## src/rtl/wb_regfile.sv

```systemverilog
// wb_regfile: x0..x31 integer register file fed by the writeback stage.
// Define WB_REGFILE_BYPASS_EN to forward same-cycle writes onto the read ports.
module wb_regfile #(
    parameter int XLEN = 32,
    parameter int NREGS = 32,
    parameter int AW = 5,
    parameter int CNTW = 32
) (
    input  logic            clk,
    input  logic            reset,
    input  logic            RegWriteW,
    input  logic [AW-1:0]   rdW,
    input  logic [XLEN-1:0] ResultW,
    input  logic [AW-1:0]   rs1D,
    input  logic [AW-1:0]   rs2D,
    output logic [XLEN-1:0] RD1D,
    output logic [XLEN-1:0] RD2D,
    input  logic [AW-1:0]   dbg_addr,
    output logic [XLEN-1:0] dbg_data,
    output logic [CNTW-1:0] wr_count,
    output logic [AW-1:0]   last_rd
);

    // x0 is never stored; index 0 is decoded to zero on every port
    logic [XLEN-1:0] r_regs [1:NREGS-1];
    logic [CNTW-1:0] r_wr_count;
    logic [AW-1:0]   r_last_rd;

    logic            w_we;
    logic [AW-1:0]   w_raddr [3];
    logic [XLEN-1:0] w_rdata [3];

    assign w_we = RegWriteW && (rdW != '0);

    always_ff @(posedge clk or negedge reset) begin
        if (!reset) begin
            for (int i = 1; i < NREGS; i++) begin
                r_regs[i] <= '0;
            end
            r_wr_count <= '0;
            r_last_rd  <= '0;
        end else if (w_we) begin
            r_regs[rdW] <= ResultW;
            r_wr_count  <= r_wr_count + CNTW'(1);
            r_last_rd   <= rdW;
        end
    end

    assign w_raddr[0] = rs1D;
    assign w_raddr[1] = rs2D;
    assign w_raddr[2] = dbg_addr;

    always_comb begin
        for (int p = 0; p < 3; p++) begin
            w_rdata[p] = '0;
            if (!reset) begin
                w_rdata[p] = '0;
            end
`ifdef WB_REGFILE_BYPASS_EN
            else if (w_we && (w_raddr[p] == rdW)) begin
                w_rdata[p] = ResultW;
            end
`endif
            else if (w_raddr[p] != '0) begin
                w_rdata[p] = r_regs[w_raddr[p]];
            end
        end
    end

    assign RD1D     = w_rdata[0];
    assign RD2D     = w_rdata[1];
    assign dbg_data = w_rdata[2];
    assign wr_count = r_wr_count;
    assign last_rd  = r_last_rd;

`ifndef SYNTHESIS
    always @(posedge clk) begin
        assert (!((RegWriteW === 1'b1) && $isunknown(rdW)))
        else $error("wb_regfile: RegWriteW=1 with unknown rdW=%b", rdW);
    end
`endif

endmodule

```

## config.mk

```make
export PLATFORM = asap7
export DESIGN_NAME = wb_regfile
export DESIGN_NICKNAME = d
export VERILOG_FILES = /design/src/rtl/wb_regfile.sv
export SDC_FILE = /design/constraint.sdc
export NUM_CORES = 2
export LEC_CHECK = 0
export BUFFER_PORTS_ARGS = -buffer_cell BUFx2_ASAP7_75t_R
export CAP_MARGIN = 10
export CORE_MARGIN = 0.5
export CORE_UTILIZATION = 25
export CORNER = WC
export CTS_CLUSTER_SIZE = 10
export DETAILED_ROUTE_END_ITERATION = 7
export HOLD_SLACK_MARGIN = 3.0
export PLACE_DENSITY_LB_ADDON = 0.3
export SLEW_MARGIN = 20
export SYNTH_ARGS = -nofsm -noshare
export SYNTH_HDL_FRONTEND = slang
export SYNTH_SLANG_ARGS = --single-unit
```

## constraint.sdc

```tcl
# times in ps, capacitances in fF
create_clock -name clk -period 630 [get_ports clk]
set_input_delay 94.5 -clock clk [delete_from_list [all_inputs] [get_ports clk]]
set_output_delay 94.5 -clock clk [all_outputs]
set_load 2 [all_outputs]
```

# Yosys cells after proc, flatten, opt, wreduce, memory -nomap -nowiden

Cells that the tools add are included.

Register bits after elaboration: 1029
Bits of input ports: 55
Output and inout bits: 133
Word-level logic and storage cells: 67

Add/sub/neg operators: 1
Magnitude comparators: 5
Mux-type cells: 18
Bitwise gates (word level): 4
Reductions and logical operators: 6

Operator list:

| operator              | number |
|---|---|
| $bwmux 992            | 1 |
| $bmux 32 s5           | 3 |
| $mux 32               | 13 |
| $demux 32 s5          | 1 |
| $add 32x1->32 const B | 1 |
| $ge 6x6->1 const B    | 4 |
| $not 5->6             | 4 |
| $reduce_bool 5->1     | 4 |
| $lt 6x1->1 const B    | 1 |
| $logic_and 1x1->1     | 2 |

# Logic depth before layout (Yosys ltp)

Word-level depth: 6
Depth in mapped cells: 10
Mapped depth without buffers: 5

# Worst setup path before layout

Ideal clock, no wire load.

Path type: input to output
From: input rs2D[0]
To: output RD2D[21]
Arrival time: 435.7 ps
Data required time: 535.5 ps
Setup slack: 99.8 ps
Stages: 9
Path buffers: 5
Path through: BUFx6f BUFx12f BUFx6f BUFx2 OA21x2 AO21x1 OA33x2 AO32x1 BUFx2

Word-level cells in the longest chain between the ends: 6
Elaborated cells between the ends (all ways): 7
Classes of those cells: mux: 5; bitwise: 1; reduce/logical: 1

Ends and longest elaborated chain:

| element                                     | line | RTL |
|---|---|---|
| start, declared                             | 15   | `input logic [AW-1:0] rs2D,` |
| $not 5->6 (not written as such)             | 65   | `w_rdata[p] = r_regs[w_raddr[p]];` |
| $bmux 32 s5                                 | 65   |  |
| $mux 32 (not written as such) (2 in series) | 65   |  |
| $mux 32 *                                   | 64   | `else if (w_raddr[p] != '0) begin` |
| $mux 32 *                                   | 56   | `if (!reset) begin` |
| end, declared                               | 17   | `output logic [XLEN-1:0] RD2D,` |

Mark *: on every way between the ends. The rest lies on a longest branch, timed or not. The select of a mux whose other input is x is not followed.

# Worst setup path in the final report

From: register r_regs[788] (netlist bit)
To: output RD2D[20]

Word-level cells in the longest chain between the ends: 5

Ends and longest elaborated chain:

| element                                     | line | RTL |
|---|---|---|
| start, declared                             | 25   | `logic [XLEN-1:0] r_regs [1:NREGS-1];` |
| start signal, assigned by index             | 43   | `r_regs[rdW] <= ResultW;` |
| $bmux 32 s5                                 | 65   |  |
| $mux 32 (not written as such) (2 in series) | 65   |  |
| $mux 32                                     | 64   |  |
| $mux 32                                     | 56   |  |

No other way between the ends. The select of a mux whose other input is x is not followed.

==> reports/metrics.yaml <==
outcome:
  status: "complete, but fails checks"
  violations: "setup timing"
critical_path:
  rr_worst_depth: 5
  cpLargestDelayFamily: "compound AO/OA/AOI/OAI gates"
  worstPathMaxFanout: 4
  worstReg2RegStart: "wr_count[11]"
  crit_required_ps: 536
  path_buf_inv: 1
  critical_path.cell_chain: "NAND2x1, OA211x2, AO21x1, OA33x2, AO32x2, BUFx6f"
  max_stage_delay_ps: 118
  slowest_stage: "DFFASRHQNx1"
  crit_start: "r_regs[788]"
  cp.depth: 6
  worstPathArrival_ps: 588
  critPathLaunchType: "flop"
  worstSetupEndpointType: "output pin"
  crit_type: "reg2out"
sta:
  period_needed_ps: 683
  setup_slack_ps: -52.8
  worstMarginPinSlew_ps: 259
  fin_skew_ps: 7.15
  final-setup-viol-count: 96
  rsz0062_at_grt: "yes"
  post-route-period-util: 1.08
  drv_slew: 0
  fmax_mhz: 1460
  finalHoldViolCount: 0
  relSlewSlack: 0.190
synth:
  synthTopCellsByArea: "DFFASRHQNx1 36%, OA211x2 12%, NAND2x1 11%"
  yosys_warnings: 1
  synth_cell_type_count: 28
  synth_top_area_frac: 0.357
  syn-cell-area_um2: 1090
  synth_cells: 8759
  synth_top_area_cell: "DFFASRHQNx1"
  ys_ff_latch: 1029
  seq_area_frac_synth: 0.357
  avgSynthCellArea_um2: 0.125
drt:
  m3_wirelength_um: 19600
  wl_per_cell_um: 3.88
  drt-total-wl_um: 42000
  postRouteAntennaNets: 0
  drt_iter0_markers: 2910
  routed_via_density: 8.86
  drc: 0
  dr_wl_m4_um: 5610
  m2Wirelength_um: 16000
  firstDrtPassIters: 5
  vias: 96000
finish:
  n_antenna_cell: 0
  fin_area_um2: 1250
  layout_commonest_cell: "NAND2x1"
  drive_gt1_frac: 0.324
  fin_util: 0.286
  fill_cells: 20200
  mostFrequentLayoutCells: "1421 x NAND2x1, 1250 x AO21x1, 1152 x OA211x2"
  syn_to_final_growth_pct: 14.0
  final_nets: 10200
  multiInputGateArea_um2: 596
  seq_area_um2: 390
floorplanning:
  core_um2: 4350
  io_pins: 188
  fp-row-count: 244
  dieArea_um2: 4510
  fp.dieH_um: 67.1
  die_w_um: 67.1
  start_util: 0.251
grt:
  overflow: 0
  grt_pass1_wl_um: 56400
  grt_pass1_vias: 76100
  grt_max_degree: 69
  grt_usage: 0.107
pwr:
  leakage_nw: 12300
  powerDensity_nw_per_um2: 5280
  power_mw: 6.59
  peakVddDrop_v: 0.00308
hold_path:
  hp-class: "in2async"
placed_design:
  post_dp_cell_area_um2: 1170
  port_buffers: 187
  place_hpwl_um: 29000
  gp_congestion: 0.602
cts:
  cts_tree: "built"
  cts-buffers-inserted: 117
  path_clk_slew_ps: 18
  cts.sinks: 1029
  cts.path.max_buffers: 4
  h-tree-depth: 3
  clk_latency_ps: 177
  cts_root_buffer: "BUFx16f"
job:
  maxCapViolCount: 0
-- power breakdown --
part / switching [mW] / internal, mW / total, mW
clock: 0.664 / 1.45 / 2.11
sequential: 0.446 / 1.90 / 2.35
combinational: 0.973 / 1.15 / 2.13
-- timing repair --
item | in CTS | in global routing
setup endpoints to repair | 96 | 96
gates resized for setup | 113 | 8
pin swaps | 405 | 146
hold buffers | 36 | 1
cloned | 0 | 1
setup buffers | 162 | 51
endpoints found under the hold margin | 306 | 13
-- state kept, by name (all words and copies together), names as in the netlist --
signal,cells
wr_count,32
last_rd,5
r_regs,992
-- worst register-to-register path: stages (launching register included) --
cell,delay (ps)
DFFASRHQNx1,123
OR4x1,73
OR4x1,60
OR4x1,114
OR5x1,90
XNOR2x2,46
-- area by class of cell --
class / instances / area share
well taps: 734 / 0.0172
repair buffers: 1203 / 0.0941
tie cells: 1029 / 0.0361
flip-flops and latches: 1029 / 0.313
clock buffers: 119 / 0.0406
inverters: 555 / 0.0201
multi-input cells: 6161 / 0.478
clock inverters: 5 / 0.00115
-- worst paths after layout --
kind | end | slack, ps
max in group asynchronous | r_regs[862] | 146
max | RD2D[20] | -53
min in group clk | r_regs[189] | 29
min reg2reg | wr_count[31] | 101
min | r_regs[436] | 25
max reg2reg | wr_count[25] | 90
-- Yosys cell counts --
master and count:
INVx2 9, AND2x4 3, DFFASRHQNx1 1029, INVx1 546, BUFx12f 10, XNOR2x1 4
OAI21x1 2, XNOR2x2 25, AND2x2 42, AO21x1 1250, OR4x1 207, AO22x1 3
OR2x2 1, OA21x2 599, AND4x1 45, OR5x1 9, BUFx2 840, TIEHIx1 1
BUFx3 48, BUFx4f 56, NAND2x1 1421, OA33x2 96, NOR2x1 1032, BUFx6f 60
OA211x2 1152, OR3x1 12, AND3x1 161, AO32x1 96
-- routing by layer --
layer  track usage  part of all wire
M5          0.0145             0.020
M6               0          0.000095
M4          0.0344              0.13
M7        0.000256           0.00040
M3           0.209              0.47
M2           0.264              0.38
-- stage by stage --
step	TNS (ps)	setup WS (ps)	hold slack [ps]	instances
CTS	-4790	-79.7	3.07	10800
global route	-4485	-68.9	17.4	10800
detailed placement	-708	-25.2	101	10500
global placement	-830	-26.9	101	10400
finish	-2692	-52.8	25.3	10800
floorplan	0	99.8	66.3	9787
-- logic make-up (layout without fill, tap and decap cells) --
group                  count (synthesis)  count (layout)  synth area share
AO/OA/AOI/OAI                       3198            3198             0.302
XOR/XNOR                              29              29           0.00430
AND/OR/NAND/NOR                     2933            2934             0.238
buffers and inverters               1569            1882            0.0985
other                                  1            1029         0.0000400
flip-flops                          1029            1029             0.357
No activity file was read; power rests on OpenSTA's default activity.
